This run uses the ASAP7 PDK with modified .lib files. The gates' delay, capacitance and power values were changed, so the results differ from those of the original ASAP7. The other PDK files (.lef, .gds, wire RC) are unchanged.

[src/rtl/gerenciador_atributos.sv]
// Pet vital attributes (fome, felicidade, sono): prescaled decay plus activity-driven recovery.
// Optional low-attribute flags on port alerta are built only when ATRIBUTOS_ALERTA_EN is defined.
module gerenciador_atributos #(
    parameter int TICK_DIV      = 50000,
    parameter int VALOR_INICIAL = 200,
    parameter int DECAIMENTO    = 1,
    parameter int GANHO         = 8
`ifdef ATRIBUTOS_ALERTA_EN
    ,
    parameter int LIMIAR_ALERTA = 32
`endif
) (
    input  logic       clk,
    input  logic       rst_n,
    input  logic [3:0] estado,
    output logic [7:0] fome,
    output logic [7:0] felicidade,
    output logic [7:0] sono,
    output logic       tick
`ifdef ATRIBUTOS_ALERTA_EN
    ,
    output logic [2:0] alerta
`endif
);

    localparam int         CW        = (TICK_DIV > 1) ? $clog2(TICK_DIV) : 1;
    localparam logic [CW-1:0] CNT_MAX = CW'(TICK_DIV - 1);
    localparam logic [7:0] VAL_INI   = 8'(VALOR_INICIAL);
    localparam logic [8:0] DEC_1     = 9'(DECAIMENTO);
    localparam logic [8:0] DEC_2     = 9'(2 * DECAIMENTO);
    localparam logic [8:0] GAN       = 9'(GANHO);

    localparam logic [3:0] ST_DORMINDO   = 4'b0001;
    localparam logic [3:0] ST_COMENDO    = 4'b0010;
    localparam logic [3:0] ST_DANDO_AULA = 4'b0100;
    localparam logic [3:0] ST_MORTO      = 4'b1000;

    // Subtract with a floor at 0 so a starved attribute never wraps to 255.
    function automatic logic [7:0] sat_sub(input logic [7:0] a, input logic [8:0] d);
        logic [8:0] r;
        r = {1'b0, a} - d;
        return (d > {1'b0, a}) ? 8'd0 : r[7:0];
    endfunction

    // Add with a ceiling at 255 so a full attribute never wraps to 0.
    function automatic logic [7:0] sat_add(input logic [7:0] a, input logic [8:0] g);
        logic [9:0] r;
        r = {2'b00, a} + {1'b0, g};
        return (r > 10'd255) ? 8'hFF : r[7:0];
    endfunction

    logic [CW-1:0] cnt_q, cnt_d;
    logic [7:0]    fome_q, fome_d;
    logic [7:0]    fel_q, fel_d;
    logic [7:0]    sono_q, sono_d;
    logic          tick_q, tick_d;
    logic          wrap_s;

    assign wrap_s = (cnt_q == CNT_MAX);

    // Prescaler and attribute next-state; attributes only move on the wrap edge.
    always_comb begin
        cnt_d  = wrap_s ? {CW{1'b0}} : cnt_q + CW'(1);
        tick_d = wrap_s;
        fome_d = fome_q;
        fel_d  = fel_q;
        sono_d = sono_q;
        if (wrap_s) begin
            case (estado)
                ST_MORTO: begin
                    fome_d = fome_q;
                    fel_d  = fel_q;
                    sono_d = sono_q;
                end
                ST_COMENDO: begin
                    fome_d = sat_add(fome_q, GAN);
                    fel_d  = sat_sub(fel_q, DEC_1);
                    sono_d = sat_sub(sono_q, DEC_1);
                end
                ST_DORMINDO: begin
                    fome_d = sat_sub(fome_q, DEC_1);
                    fel_d  = sat_sub(fel_q, DEC_1);
                    sono_d = sat_add(sono_q, GAN);
                end
                ST_DANDO_AULA: begin
                    fome_d = sat_sub(fome_q, DEC_2);
                    fel_d  = sat_add(fel_q, GAN);
                    sono_d = sat_sub(sono_q, DEC_2);
                end
                // IDLE and every invalid or multi-hot code decay uniformly
                default: begin
                    fome_d = sat_sub(fome_q, DEC_1);
                    fel_d  = sat_sub(fel_q, DEC_1);
                    sono_d = sat_sub(sono_q, DEC_1);
                end
            endcase
        end else begin
            fome_d = fome_q;
            fel_d  = fel_q;
            sono_d = sono_q;
        end
    end

    // State registers for prescaler, attributes and the tick pulse.
    always_ff @(posedge clk or negedge rst_n) begin
        if (!rst_n) begin
            cnt_q  <= {CW{1'b0}};
            fome_q <= VAL_INI;
            fel_q  <= VAL_INI;
            sono_q <= VAL_INI;
            tick_q <= 1'b0;
        end else begin
            cnt_q  <= cnt_d;
            fome_q <= fome_d;
            fel_q  <= fel_d;
            sono_q <= sono_d;
            tick_q <= tick_d;
        end
    end

    assign fome       = fome_q;
    assign felicidade = fel_q;
    assign sono       = sono_q;
    assign tick       = tick_q;

`ifdef ATRIBUTOS_ALERTA_EN
    localparam logic [8:0] LIM = 9'(LIMIAR_ALERTA);

    logic [2:0] alerta_q, alerta_d;

    // Flags follow the freshly computed attributes so they change on the same edge.
    always_comb begin
        alerta_d = alerta_q;
        if (estado == ST_MORTO) begin
            alerta_d = 3'b000;
        end else if (wrap_s) begin
            alerta_d = {({1'b0, sono_d} < LIM), ({1'b0, fel_d} < LIM), ({1'b0, fome_d} < LIM)};
        end else begin
            alerta_d = alerta_q;
        end
    end

    // Alert flag register.
    always_ff @(posedge clk or negedge rst_n) begin
        if (!rst_n) begin
            alerta_q <= 3'b000;
        end else begin
            alerta_q <= alerta_d;
        end
    end

    assign alerta = alerta_q;
`endif

endmodule

[config.mk]
export PLATFORM = asap7
export DESIGN_NAME = gerenciador_atributos
export DESIGN_NICKNAME = d
export VERILOG_FILES = /design/src/rtl/gerenciador_atributos.sv
export SDC_FILE = /design/constraint.sdc
export NUM_CORES = 1
export LEC_CHECK = 0
export ABC_AREA = 0
export BC_NLDM_LIB_FILES = /design/modified/asap7sc7p5t_AO_RVT_FF_nldm_211120.lib /design/modified/asap7sc7p5t_INVBUF_RVT_FF_nldm_220122.lib /design/modified/asap7sc7p5t_OA_RVT_FF_nldm_211120.lib /design/modified/asap7sc7p5t_SIMPLE_RVT_FF_nldm_211120.lib /design/modified/asap7sc7p5t_SEQ_RVT_FF_nldm_220123.lib
export BUFFER_PORTS_ARGS = -buffer_cell BUFx2_ASAP7_75t_R
export CAP_MARGIN = 20
export CELL_PAD_IN_SITES_DETAIL_PLACEMENT = 1
export CELL_PAD_IN_SITES_GLOBAL_PLACEMENT = 1
export CORE_UTILIZATION = 35
export CORNER = BC
export CTS_CLUSTER_DIAMETER = 10
export DETAILED_ROUTE_END_ITERATION = 6
export PLACE_DENSITY_LB_ADDON = 0.1
export RECOVER_POWER = 25
export SYNTH_ARGS = -nofsm -noshare
export SYNTH_HDL_FRONTEND = slang
export SYNTH_SLANG_ARGS = --single-unit
[constraint.sdc]
# times in ps, capacitances in fF
create_clock -name clk -period 360 [get_ports clk]
set_clock_uncertainty 15 [all_clocks]
set_input_delay 72 -clock clk [delete_from_list [all_inputs] [get_ports clk]]
set_output_delay 72 -clock clk [all_outputs]
set_load 5 [all_outputs]
[asap7_excerpts/config.mk]
# From asap7/config.mk (excerpt)
# A value set with ?= is a default, which the design's own settings replace.
export DONT_USE_CELLS          = *x1p*_ASAP7* *xp*_ASAP7*
export DONT_USE_CELLS          += SDF* ICG*
export IO_PLACER_H             ?= M4
export IO_PLACER_V             ?= M5
export MIN_ROUTING_LAYER       ?= M2
export MIN_CLK_ROUTING_LAYER   ?= M4
export MAX_ROUTING_LAYER       ?= M7
[asap7_excerpts/tech.lef]
# From asap7/lef/asap7_tech_1x_201209.lef (excerpt)
LAYER M1
  TYPE ROUTING ;
  DIRECTION VERTICAL ;
  PITCH 0.036 ;
  WIDTH 0.018 ;
END M1
LAYER M2
  TYPE ROUTING ;
  DIRECTION HORIZONTAL ;
  WIDTH 0.018 ;
  PITCH 0.045 0.036 ;
END M2
LAYER M3
  TYPE ROUTING ;
  DIRECTION VERTICAL ;
  PITCH 0.036 ;
  WIDTH 0.018 ;
END M3
LAYER M4
  TYPE ROUTING ;
  DIRECTION HORIZONTAL ;
  PITCH 0.048 ;
  WIDTH 0.024 ;
END M4
LAYER M5
  TYPE ROUTING ;
  DIRECTION VERTICAL ;
  PITCH 0.048 ;
  WIDTH 0.024 ;
END M5
LAYER M6
  TYPE ROUTING ;
  DIRECTION HORIZONTAL ;
  PITCH 0.064 ;
  WIDTH 0.032 ;
END M6
LAYER M7
  TYPE ROUTING ;
  DIRECTION VERTICAL ;
  PITCH 0.064 ;
  WIDTH 0.032 ;
  TYPE ROUTING ;
  DIRECTION VERTICAL ;
END M7
# From asap7/lef/asap7sc7p5t_28_R_1x_220121a.lef (excerpt)
SITE asap7sc7p5t
  CLASS CORE ;
  SIZE 0.054 BY 0.270 ;
END asap7sc7p5t
[asap7_excerpts/setRC.tcl]
# From asap7/setRC.tcl (excerpt)
# Resistance in kohm and capacitance in fF, per um of wire. Final timing uses extracted values instead.
set_layer_rc -layer M2 -resistance 4.62311E-02 -capacitance 1.84542E-01
set_layer_rc -layer M3 -resistance 3.63251E-02 -capacitance 1.53955E-01
set_layer_rc -layer M4 -resistance 2.03083E-02 -capacitance 1.89434E-01
set_layer_rc -layer M5 -resistance 1.93005E-02 -capacitance 1.71593E-01
set_layer_rc -layer M6 -resistance 1.18619E-02 -capacitance 1.76146E-01
set_layer_rc -layer M7 -resistance 1.25311E-02 -capacitance 1.47030E-01
set_wire_rc -signal -resistance 3.23151E-02 -capacitance 1.73323E-01
set_wire_rc -clock -resistance 5.13971E-02 -capacitance 1.44549E-01
[asap7_excerpts/modified/cells.lib]
/* Modified .lib (not the original ASAP7 values) */
/* An excerpt, not the whole library; the values are the modified ones that the flow read. It holds,
   for a selection of cell families, the type with the most total area after synthesis. It also
   covers part of the worst setup path after layout. Delay tables are given for some arcs of that
   path, cut to the rows and columns near its slews and loads. Further tables are examples, with
   their first few index points only. Units and nominal conditions, the same in each file, are given
   once. Everything else is left out. */
/* /design/modified/asap7sc7p5t_AO_RVT_FF_nldm_211120.lib (modified) */
library (asap7sc7p5t_AO_RVT_FF_nldm_211120) {
  delay_model : table_lookup;
  capacitive_load_unit (1,ff);
  leakage_power_unit : "1pW";
  time_unit : "1ps";
  voltage_unit : "1V";
  input_threshold_pct_fall : 50;
  input_threshold_pct_rise : 50;
  nom_voltage : 0.77;
  output_threshold_pct_fall : 50;
  output_threshold_pct_rise : 50;
  slew_lower_threshold_pct_fall : 10;
  slew_lower_threshold_pct_rise : 10;
  slew_upper_threshold_pct_fall : 90;
  slew_upper_threshold_pct_rise : 90;
  lu_table_template (delay_template_7x7_x1) {
    variable_1 : input_net_transition;
    variable_2 : total_output_net_capacitance;
  }
  cell (AOI22x1_ASAP7_75t_R) {
    area : 0.1458;
    leakage_power () {
      value : 133.746;
    }
    pin (Y) {
      direction : output;
      function : "(!A1 * !B1) + (!A1 * !B2) + (!A2 * !B1) + (!A2 * !B2)";
      max_capacitance : 46.08;
      timing () {
        related_pin : "A1";
        timing_sense : negative_unate;
        timing_type : combinational;
        cell_rise (delay_template_7x7_x1) {
          index_1 ("5, 10");
          index_2 ("0.72, 1.44, 2.88");
          values ( \
            "12.9575, 15.7086, 21.0247", \
            "15.1747, 17.9124, 23.3135" \
          );
        }
      }
    }
    pin (A1) {
      direction : input;
      capacitance : 1.24687;
    }
    pin (A2) {
      direction : input;
      capacitance : 1.38836;
    }
    pin (B1) {
      direction : input;
      capacitance : 1.14732;
    }
    pin (B2) {
      direction : input;
      capacitance : 1.2985;
    }
  }
}
/* /design/modified/asap7sc7p5t_INVBUF_RVT_FF_nldm_220122.lib (modified) */
library (asap7sc7p5t_INVBUF_RVT_FF_nldm_211120) {
  lu_table_template (delay_template_7x7_x1) {
    variable_1 : input_net_transition;
    variable_2 : total_output_net_capacitance;
  }
  power_lut_template (power_template_7x7_x1) {
    variable_1 : input_transition_time;
    variable_2 : total_output_net_capacitance;
  }
  cell (BUFx2_ASAP7_75t_R) {
    area : 0.0729;
    leakage_power () {
      value : 73.062;
    }
    pin (Y) {
      direction : output;
      function : "A";
      max_capacitance : 92.16;
    }
    pin (A) {
      direction : input;
      capacitance : 0.530879;
    }
  }
  cell (BUFx3_ASAP7_75t_R) {
    area : 0.08748;
    pin (Y) {
      direction : output;
      function : "A";
      max_capacitance : 92.16;
      timing () {
        related_pin : "A";
        timing_sense : positive_unate;
        timing_type : combinational;
        cell_fall (delay_template_7x7_x1) {
          index_1 ("5, 10, 20");
          index_2 ("1.44, 2.88, 5.76");
          values ( \
            "16.9237, 19.1621, 22.9379", \
            "19.167, 21.4071, 25.1735", \
            "23.4542, 25.689, 29.4624" \
          );
        }
      }
    }
    pin (A) {
      direction : input;
      capacitance : 0.638032;
    }
  }
  cell (INVx1_ASAP7_75t_R) {
    area : 0.04374;
    leakage_power () {
      value : 28.0499;
    }
    pin (Y) {
      direction : output;
      function : "!A";
      max_capacitance : 46.08;
      timing () {
        related_pin : "A";
        timing_sense : negative_unate;
        timing_type : combinational;
        cell_rise (delay_template_7x7_x1) {
          index_1 ("5, 10");
          index_2 ("0.72, 1.44, 2.88");
          values ( \
            "4.83918, 6.67921, 10.2823", \
            "6.21629, 8.24607, 11.8329" \
          );
        }
      }
      internal_power () {
        related_pin : "A";
        rise_power (power_template_7x7_x1) {
          index_1 ("5, 10");
          index_2 ("0.72, 1.44");
          values ( \
            "0.176409, 0.181685", \
            "0.169851, 0.173027" \
          );
        }
      }
    }
    pin (A) {
      direction : input;
      capacitance : 0.629019;
    }
  }
}
/* /design/modified/asap7sc7p5t_OA_RVT_FF_nldm_211120.lib (modified) */
library (asap7sc7p5t_OA_RVT_FF_nldm_211120) {
  lu_table_template (delay_template_7x7_x1) {
    variable_1 : input_net_transition;
    variable_2 : total_output_net_capacitance;
  }
  cell (OA21x2_ASAP7_75t_R) {
    area : 0.10206;
    leakage_power () {
      value : 86.4269;
    }
    pin (Y) {
      direction : output;
      function : "(A1 * B) + (A2 * B)";
      max_capacitance : 92.16;
      timing () {
        related_pin : "A1";
        timing_sense : positive_unate;
        timing_type : combinational;
        cell_rise (delay_template_7x7_x1) {
          index_1 ("5, 10, 20");
          index_2 ("1.44, 2.88");
          values ( \
            "13.7287, 15.95", \
            "15.0115, 17.2333", \
            "17.471, 19.6699" \
          );
        }
      }
    }
    pin (A1) {
      direction : input;
      capacitance : 0.587439;
    }
    pin (A2) {
      direction : input;
      capacitance : 0.616065;
    }
    pin (B) {
      direction : input;
      capacitance : 0.604505;
    }
  }
}
/* /design/modified/asap7sc7p5t_SIMPLE_RVT_FF_nldm_211120.lib (modified) */
library (asap7sc7p5t_SIMPLE_RVT_FF_nldm_250407) {
  lu_table_template (delay_template_7x7) {
    variable_1 : input_net_transition;
    variable_2 : total_output_net_capacitance;
  }
  power_lut_template (power_template_7x7) {
    variable_1 : input_transition_time;
    variable_2 : total_output_net_capacitance;
  }
  cell (AND2x2_ASAP7_75t_R) {
    area : 0.08748;
    pin (Y) {
      direction : output;
      function : "(A * B)";
      max_capacitance : 92.16;
      timing () {
        related_pin : "B";
        timing_sense : positive_unate;
        timing_type : combinational;
        cell_rise (delay_template_7x7) {
          index_1 ("5, 10, 20, 40");
          index_2 ("1.44, 2.88, 5.76");
          values ( \
            "21.3923, 25.0841, 31.4317", \
            "23.5309, 27.2066, 33.5739", \
            "27.4508, 31.1246, 37.522", \
            "32.634, 36.3821, 42.8539" \
          );
        }
      }
    }
    pin (A) {
      direction : input;
      capacitance : 0.531595;
    }
    pin (B) {
      direction : input;
      capacitance : 0.54239;
    }
  }
  cell (AND3x1_ASAP7_75t_R) {
    area : 0.08748;
    cell_leakage_power : 48.3617;
    leakage_power () {
      value : 48.3617;
    }
    pin (Y) {
      direction : output;
      function : "(A * B * C)";
      max_capacitance : 46.08;
      internal_power () {
        related_pin : "C";
        rise_power (power_template_7x7) {
          index_1 ("5, 10, 20");
          index_2 ("0.72, 1.44, 2.88");
          values ( \
            "0.275215, 0.282689, 0.291708", \
            "0.2671, 0.274493, 0.28354", \
            "0.25957, 0.264407, 0.272466" \
          );
        }
      }
    }
    pin (A) {
      direction : input;
      capacitance : 0.614123;
    }
    pin (B) {
      direction : input;
      capacitance : 0.5757;
    }
    pin (C) {
      direction : input;
      capacitance : 0.606692;
    }
  }
  cell (NAND2x1_ASAP7_75t_R) {
    area : 0.08748;
    cell_leakage_power : 65.7205;
    leakage_power () {
      value : 65.7205;
    }
    pin (Y) {
      direction : output;
      function : "(!A) + (!B)";
      max_capacitance : 46.08;
      timing () {
        related_pin : "A";
        timing_sense : negative_unate;
        timing_type : combinational;
        cell_rise (delay_template_7x7) {
          index_1 ("5, 10");
          index_2 ("0.72, 1.44");
          values ( \
            "10.4692, 13.1722", \
            "12.6819, 15.4011" \
          );
        }
      }
    }
    pin (A) {
      direction : input;
      capacitance : 0.992662;
    }
    pin (B) {
      direction : input;
      capacitance : 0.994106;
    }
  }
  cell (NOR2x1_ASAP7_75t_R) {
    area : 0.08748;
    cell_leakage_power : 29.3587;
    leakage_power () {
      value : 29.3587;
    }
    pin (Y) {
      direction : output;
      function : "(!A * !B)";
      max_capacitance : 46.08;
      timing () {
        related_pin : "A";
        timing_sense : negative_unate;
        timing_type : combinational;
        cell_rise (delay_template_7x7) {
          index_1 ("5, 10");
          index_2 ("0.72, 1.44");
          values ( \
            "7.89409, 10.0919", \
            "9.31204, 11.58" \
          );
        }
      }
    }
    pin (A) {
      direction : input;
      capacitance : 1.02407;
    }
    pin (B) {
      direction : input;
      capacitance : 1.03794;
    }
  }
  cell (OR4x1_ASAP7_75t_R) {
    area : 0.10206;
    cell_leakage_power : 56.6808;
    leakage_power () {
      value : 56.6808;
    }
    pin (Y) {
      direction : output;
      function : "(A) + (B) + (C) + (D)";
      max_capacitance : 46.08;
    }
    pin (A) {
      direction : input;
      capacitance : 0.643791;
    }
    pin (B) {
      direction : input;
      capacitance : 0.601372;
    }
    pin (C) {
      direction : input;
      capacitance : 0.600087;
    }
    pin (D) {
      direction : input;
      capacitance : 0.617834;
    }
  }
  cell (OR4x2_ASAP7_75t_R) {
    area : 0.11664;
    pin (Y) {
      direction : output;
      function : "(A) + (B) + (C) + (D)";
      max_capacitance : 92.16;
      timing () {
        related_pin : "C";
        timing_sense : positive_unate;
        timing_type : combinational;
        cell_fall (delay_template_7x7) {
          index_1 ("10, 20, 40");
          index_2 ("1.44, 2.88, 5.76");
          values ( \
            "50.3069, 55.4502, 63.6849", \
            "53.022, 58.1633, 66.398", \
            "58.3241, 63.4756, 71.7236" \
          );
        }
      }
    }
    pin (A) {
      direction : input;
      capacitance : 0.643814;
    }
    pin (B) {
      direction : input;
      capacitance : 0.601691;
    }
    pin (C) {
      direction : input;
      capacitance : 0.599449;
    }
    pin (D) {
      direction : input;
      capacitance : 0.617121;
    }
  }
  cell (OR5x1_ASAP7_75t_R) {
    area : 0.11664;
    pin (Y) {
      direction : output;
      function : "(A) + (B) + (C) + (D) + (E)";
      max_capacitance : 46.08;
      timing () {
        related_pin : "E";
        timing_sense : positive_unate;
        timing_type : combinational;
        cell_fall (delay_template_7x7) {
          index_1 ("20, 40");
          index_2 ("0.72, 1.44, 2.88");
          values ( \
            "53.0633, 58.0398, 66.1336", \
            "56.7963, 61.796, 69.8981" \
          );
        }
      }
    }
    pin (A) {
      direction : input;
      capacitance : 0.555993;
    }
    pin (B) {
      direction : input;
      capacitance : 0.512028;
    }
    pin (C) {
      direction : input;
      capacitance : 0.510065;
    }
    pin (D) {
      direction : input;
      capacitance : 0.510462;
    }
    pin (E) {
      direction : input;
      capacitance : 0.550416;
    }
  }
  cell (TIEHIx1_ASAP7_75t_R) {
    area : 0.04374;
    cell_leakage_power : 0.544853;
    leakage_power () {
      value : 0.544853;
    }
    pin (H) {
      direction : output;
      function : "1";
    }
  }
  cell (XNOR2x2_ASAP7_75t_R) {
    area : 0.16038;
    cell_leakage_power : 135.841;
    leakage_power () {
      value : 135.841;
    }
    pin (Y) {
      direction : output;
      function : "(A * B) + (!A * !B)";
      max_capacitance : 92.16;
      timing () {
        related_pin : "B";
        timing_sense : non_unate;
        timing_type : combinational;
        cell_rise (delay_template_7x7) {
          index_1 ("10, 20, 40");
          index_2 ("1.44, 2.88");
          values ( \
            "34.5793, 38.1824", \
            "38.7679, 42.3687", \
            "44.4946, 48.0991" \
          );
        }
      }
    }
    pin (A) {
      direction : input;
      capacitance : 0.941549;
    }
    pin (B) {
      direction : input;
      capacitance : 0.882476;
    }
  }
}
/* /design/modified/asap7sc7p5t_SEQ_RVT_FF_nldm_220123.lib (modified) */
library (asap7sc7p5t_SEQ_RVT_FF_nldm_220123) {
  lu_table_template (delay_template_7x7) {
    variable_1 : input_net_transition;
    variable_2 : total_output_net_capacitance;
  }
  power_lut_template (passive_power_template_7x1) {
    variable_1 : input_transition_time;
  }
  cell (DFFASRHQNx1_ASAP7_75t_R) {
    area : 0.37908;
    leakage_power () {
      value : 122.029;
    }
    pin (QN) {
      direction : output;
      function : "IQN";
      max_capacitance : 46.08;
      timing () {
        related_pin : "CLK";
        timing_sense : non_unate;
        timing_type : rising_edge;
        cell_fall (delay_template_7x7) {
          index_1 ("10, 20, 40, 80");
          index_2 ("1.44, 2.88, 5.76");
          values ( \
            "44.0768, 50.7092, 60.8211", \
            "47.0126, 53.6541, 63.7665", \
            "51.3667, 57.9985, 68.1192", \
            "57.1503, 63.7859, 73.9019" \
          );
        }
      }
    }
    pin (CLK) {
      direction : input;
      capacitance : 0.538373;
      internal_power () {
        when : "(!D * !RESETN * !SETN * !QN)";
        rise_power (passive_power_template_7x1) {
          index_1 ("5, 10, 20");
          values ( \
            "0.30105, 0.296694, 0.292475" \
          );
        }
      }
    }
    pin (D) {
      direction : input;
      capacitance : 0.667069;
    }
    pin (RESETN) {
      direction : input;
      capacitance : 0.859113;
    }
    pin (SETN) {
      direction : input;
      capacitance : 1.24597;
    }
    ff (IQN,IQNN) {
      clear : "!SETN";
      clocked_on : "CLK";
      next_state : "!D";
      preset : "!RESETN";
    }
  }
}
# results with the modified .lib
* After elaboration in Yosys (flattened, before gate mapping)
Index checks and enable logic that the tools add are counted.
Operators by class: order comparisons 8, equality and inequality tests 5, $add $sub $neg 9, mux-type cells 12, reduce and logical (&&, ||, !) cells 1, bitwise operators 1
Operator list (count):
- $mux W8 | 8
- $pmux W8 S3 | 2
- $add A8 B4 Y9 const B | 3
- $gt A9 B8 Y1 const B | 3
- $gt A1 B8 Y1 const A | 3
- $sub A8 B1 Y8 const B | 3
- $add A16 B1 Y16 const B | 1
- $eq A16 B16 Y1 const B | 1
- $gt A2 B8 Y1 const A | 2
- $mux W16 | 1
- $pmux W8 S2 | 1
- $sub A8 B2 Y8 const B | 2
- $eq A4 B1 Y1 const B | 1
- $eq A4 B2 Y1 const B | 1
- $eq A4 B3 Y1 const B | 1
- $eq A4 B4 Y1 const B | 1
- $reduce_and A2 Y1 | 1
- $not A1 Y1 | 1
Word-level totals: flip-flop bits (word level) 41, bits of input ports 6, word-level logic and storage cells 41, output and inout port bits 25

* Depth between registers and ports, before layout
depth after elaboration 4, mapped depth 7, depth with buffers taken out 5

* Least setup slack after synthesis
OpenSTA, ideal clock, no wires.
path type register -> register, start register cnt_q[0], end register sono_q[1] (netlist: sono[1]), slack 10.8 ps, required time 327.4 ps, period minus slack after synthesis 349.2 ps, setup time 17.6 ps, buffers on the path 1, cell stages (with the launch flop) 7, arrival time 316.6 ps, cells stage by stage DFFASRHQNx1 OR4x2 OR4x1 OR4x2 BUFx6f AO21x2 AOI22x1
Between the ends: longest elaborated chain between the ends 2
RTL lines:
- start: declaration | RTL line 52 | logic [CW-1:0] cnt_q, cnt_d;
- start signal: assignment | RTL line 107 | cnt_q <= {CW{1'b0}};
- start signal: assignment | RTL line 113 | cnt_q <= cnt_d;
- $eq A16 B16 Y1 | RTL line 59 | assign wrap_s = (cnt_q == CNT_MAX);
- $reduce_and A2 Y1 (no line)
- end signal: assignment | RTL line 116 | sono_q <= sono_d;
- end: declaration | RTL line 55 | logic [7:0] sono_q, sono_d;
Every way passes these cells. A chain may end at the register's enable or synchronous reset.

* Final worst setup path
start register cnt_q[2], end register cnt_q[15]
Between the ends: longest elaborated chain between the ends 2, elaborated cells on any way between the ends 3, those cells by class add/sub: 1; eq/ne: 1; mux: 1
RTL lines:
- $add A16 B1 Y16 or $eq A16 B16 Y1 (tied branches) | RTL line 63, 59
- $mux W16 * | RTL line 63 | cnt_d = wrap_s ? {CW{1'b0}} : cnt_q + CW'(1);
- net cnt_d[15] | RTL line 52
Mark *: on every way through the listed nets, which the timed path passes. The rest lies on a longest branch.

* Use of the excerpt's cells after synthesis
Cells by type:
- DFFASRHQNx1 | count 41, area of all instances 15.542 um2
- AND3x1 | count 24, area of all instances 2.100 um2
- INVx1 | count 43, area of all instances 1.881 um2
- NAND2x1 | count 19, area of all instances 1.662 um2
- XNOR2x2 | count 9, area of all instances 1.443 um2
- BUFx2 | count 19, area of all instances 1.385 um2
- AOI22x1 | count 9, area of all instances 1.312 um2
- OA21x2 | count 12, area of all instances 1.225 um2
- OR4x1 | count 11, area of all instances 1.123 um2
- NOR2x1 | count 12, area of all instances 1.050 um2
- AND2x2 | count 11, area of all instances 0.962 um2
- OR5x1 | count 5, area of all instances 0.583 um2
- OR4x2 | count 2, area of all instances 0.233 um2
- TIEHIx1 | count 1, area of all instances 0.044 um2
- other types (23) | count 111, area of all instances 12.976 um2
- total | count 329, area of all instances 43.521 um2

* Worst setup path after layout, arc by arc
Extracted parasitics: loads include the wires, and delays are computed at the effective capacitance, not at the whole load.
Start of the path: path type register -> register, launch clock arrival 59.7 ps
Arc by arc:
- DFFASRHQNx1 | arc CLK->QN, edge in and out rise->fall, wire delay to the input 0.0 ps, slew at the input 25.4 ps, load 2.81 fF, cell delay 54.3 ps, output arrival 114.0 ps
- OR4x2 | arc C->Y, edge in and out fall->fall, wire delay to the input 0.2 ps, slew at the input 28.2 ps, load 1.70 fF, cell delay 56.0 ps, output arrival 170.3 ps
- BUFx3 | arc A->Y, edge in and out fall->fall, wire delay to the input 0.2 ps, slew at the input 19.9 ps, load 4.42 fF, cell delay 27.5 ps, output arrival 198.0 ps
- OR5x1 | arc D->Y, edge in and out fall->fall, wire delay to the input 0.1 ps, slew at the input 15.8 ps, load 1.32 fF, cell delay 55.8 ps, output arrival 253.9 ps
- OR5x1 | arc E->Y, edge in and out fall->fall, wire delay to the input 0.1 ps, slew at the input 23.5 ps, load 2.00 fF, cell delay 61.8 ps, output arrival 315.8 ps
- XNOR2x2 | arc B->Y, edge in and out fall->rise, wire delay to the input 0.1 ps, slew at the input 29.5 ps, load 0.57 fF, cell delay 39.3 ps, output arrival 355.2 ps
- AND2x2 | arc B->Y, edge in and out rise->rise, wire delay to the input 0.0 ps, slew at the input 10.5 ps, load 0.70 fF, cell delay 21.8 ps, output arrival 377.1 ps
At the end point: arrival time 377.2 ps, required time 393.8 ps, slack 16.7 ps

# results with the modified .lib
==> impl_metrics.csv <==
group,metric,value,unit
clock_tree,cts_max_path_buffers,2,
placed_design,gp_congestion,0.505,
setup_path,crit_chain,"OR4x2 > BUFx3 > OR5x1 > OR5x1 > XNOR2x2 > AND2x2",
power_and_ir_drop,ir_worst_vdd,2.20,mV
power_and_ir_drop,power.switching,0.0787,mW
timing,fmax,2910,MHz
setup_path,cp_common_cell,"OR5x1",
logic_synthesis,synth_top_area_share,35.7,%
outcome,status,"completed",
setup_path,critical_path.max_fanout,5,
setup_path,path_class,"reg2reg",
setup_path,rrSetupSlack,17,ps
timing,worstMarginPinSlew,161,ps
setup_path,required,394,ps
setup_path,rr_startpoint,"cnt_q[2]",
routing,vias_per_cell,7.06,
power_and_ir_drop,p_sw_share,34.6,%
logic_synthesis,synth_flop_cell,"DFFASRHQNx1",
routing,post-route-drc-count,0,
logic_synthesis,yosysWarnings,1,
power_and_ir_drop,pwr-share-clk,41.8,%
setup_path,crit_arrival,377,ps
floorplan,io_pins,31,
routing,routed-via-count,3415,
timing,setup_violations,0,
floorplan,coreArea,123,um^2
logic_synthesis,synth.avg_cell_area,0.132,um^2
layout,area_growth,16.1,%
timing,final_hold_viol_count,0,
setup_path,r2r_cells,6,
layout,num-fill-cells,809,
placed_design,portBuffers,30,
global_route,grt_pass1_wl,1600,um
timing,tns,0,ps
clock_tree,cts_setup_buffers,0,
clock_tree,htree_levels,2,
routing,drt_iter0_drc,59,
clock_tree,cts_tree,"built",
routing,wirelength,984,um
setup_path,crit_path_top_delay_cell,"OR5x1",
run,drv_cap,0,
clock_tree,hold_buffers,0,
worst_hold_path,hold_path_class,"in2async",
clock_tree,cts_buffers,5,
layout,drive_above_1_share,28.4,%
global_route,grt-ovfl-total,0,
floorplan,die_y,13.2,um
routing,postRouteAntennaNets,0,
logic_synthesis,ys_top_cells_by_area,"DFFASRHQNx1, AND3x1, INVx1",
routing,dr.pass1.iters,3,
clock_tree,clk_latency,61,ps
power_and_ir_drop,p_leak,25.4,nW
power_and_ir_drop,power_density,4500,nW/um^2
timing,period_minus_slack,343,ps
setup_path,endpoint_kind,"flop",
timing,rsz0062_at_grt,"no",
logic_synthesis,seq_area_frac_synth,35.7,%
layout,nNetsFinal,407,
power_and_ir_drop,intPower,0.149,mW
floorplan,dieArea,173,um^2
routing,wl_per_cell,2.03,um
logic_synthesis,ys_types,37,
floorplan,die_w,13.2,um
floorplan,start_util,35.3,%
clock_tree,clkSinkCount,41,
logic_synthesis,ys_ff_latch,41,
timing,period_share,95.4,%
power_and_ir_drop,p_seq_share,47.0,%
global_route,grt.total_usage,6.94,%
global_route,grt_max_degree,31,
global_route,grt_pass1_vias,3153,
placed_design,dp.final_hpwl,738,um
clock_tree,clk_pin_slew_worst_paths,25,ps
floorplan,rows,41,
power_and_ir_drop,p_comb_share,11.2,%
placed_design,placedCellCount,475,
layout,seq_area,15.5,um^2
logic_synthesis,synth.most_common_cell,"INVx1",
timing,report.final.slew_viol_count,0,
setup_path,r2r-end,"cnt_q[15]",
logic_synthesis,yosysTopAreaCell,"DFFASRHQNx1",
clock_tree,root_buffer,"BUFx4",
timing,slew-limit-headroom,49.8,%
layout,utilization,41.0,%
layout,num_antenna_cells,0,
logic_synthesis,synth.cell_area,43.5,um^2
logic_synthesis,syn_inst,329,
logic_synthesis,postSynth.asyncResetShare,100,%
logic_synthesis,ys_top_cells_by_count,"INVx1, DFFASRHQNx1, AND3x1",
setup_path,max_stage_delay,62,ps
layout,final_cell_count_no_fill,484,
clock_tree,postCtsResizedCells,0,
layout,multiInputGateArea,24.5,um^2
setup_path,start_kind,"flop",
-- power groups by stage --
stage	logic, mW	registers (mW)	clock network, mW
6_report	0.0255	0.107	0.0951
3_3_place_gp	0.0255	0.110	0
4_1_cts	0.0256	0.107	0.0984
2_1_floorplan	0.0177	0.110	0
3_5_place_dp	0.0255	0.110	0
5_1_grt	0.0272	0.107	0.103
-- cells in the final DEF (no fill, tap or decap), drive strengths merged, types with 7 or more instances in the layout --
cell type,n
AND4,15
NOR2,12
OR3,12
OA211,9
OA21,12
OR4,13
AND2,11
TIEHI,41
XNOR2,9
OR2,8
AND3,24
AOI22,9
OAI21,7
AO21,13
DFFASRHQN,41
INV,44
NAND2,19
BUF,52
-- worst max path at each step --
stage / to / from / cells after the start / slack (ps)
6_report: cnt_q[15] / cnt_q[2] / 6 / 17
5_1_grt: cnt_q[15] / cnt_q[2] / 6 / 8
4_1_cts: sono[0] / cnt_q[2] / 5 / 6
3_5_place_dp: sono[0] / cnt_q[2] / 5 / 10
3_3_place_gp: sono[0] / cnt_q[2] / 5 / 12
2_1_floorplan: sono[1] / cnt_q[0] / 6 / 11
-- registers in the layout (all words and copies together), names as in the netlist --
name        count
fome            8
tick            1
felicidade      8
sono            8
cnt_q          16
-- metrics by stage --
stage | instance area (um^2) | power (mW) | hold slack, ps | worst slack (ps)
CTS | 50.4 | 0.231 | 30.0 | 5.59
global placement | 49.6 | 0.136 | 32.0 | 11.7
detailed placement | 49.6 | 0.136 | 32.9 | 9.84
finish | 50.5 | 0.227 | 27.5 | 16.7
global route | 50.5 | 0.237 | 30.4 | 8.24
floorplan | 45.3 | 0.128 | 28.2 | 10.8
-- per-layer routing --
metal / vias to the layer above / global-route usage, % / wire length, um
M1: 1296 / - / -
M2: 1962 / 17.6 / 436
M3: 135 / 13.1 / 465
M4: 22 / 1.50 / 59
M5: 0 / 1.79 / 22
M6: 0 / 0 / 0
M7: - / 0 / 0
-- critical path: cells and delay by family, from the launching register on --
kind | cells | cell delay [ps]
and+or+nand+nor | 4 | 195
DFF | 1 | 54
xor gates and xnor gates | 1 | 39
buffers and inverters | 1 | 27
-- cell type report --
class / count / area share, %
Clock buffer: 7 / 1.44
Clock inverter: 1 / 0.173
Inverter: 43 / 3.72
Multi-Input combinational cell: 224 / 48.5
Sequential cell: 41 / 30.7
Tap cell: 82 / 4.73
Tie cell: 41 / 3.55
Timing Repair Buffer: 45 / 7.12
-- logic make-up (layout without fill, tap and decap cells) --
| kind of cell | after synthesis | in the layout | share of synthesized area, % |
|---|---|---|---|
| flops | 41 | 41 | 35.7 |
| buf+inv | 63 | 96 | 7.84 |
| compound gates | 85 | 85 | 24.1 |
| xor+xnor | 13 | 13 | 4.79 |
| simple gates | 126 | 126 | 27.4 |
| other cells | 1 | 41 | 0.101 |
Power figures use the tool's default switching activity.
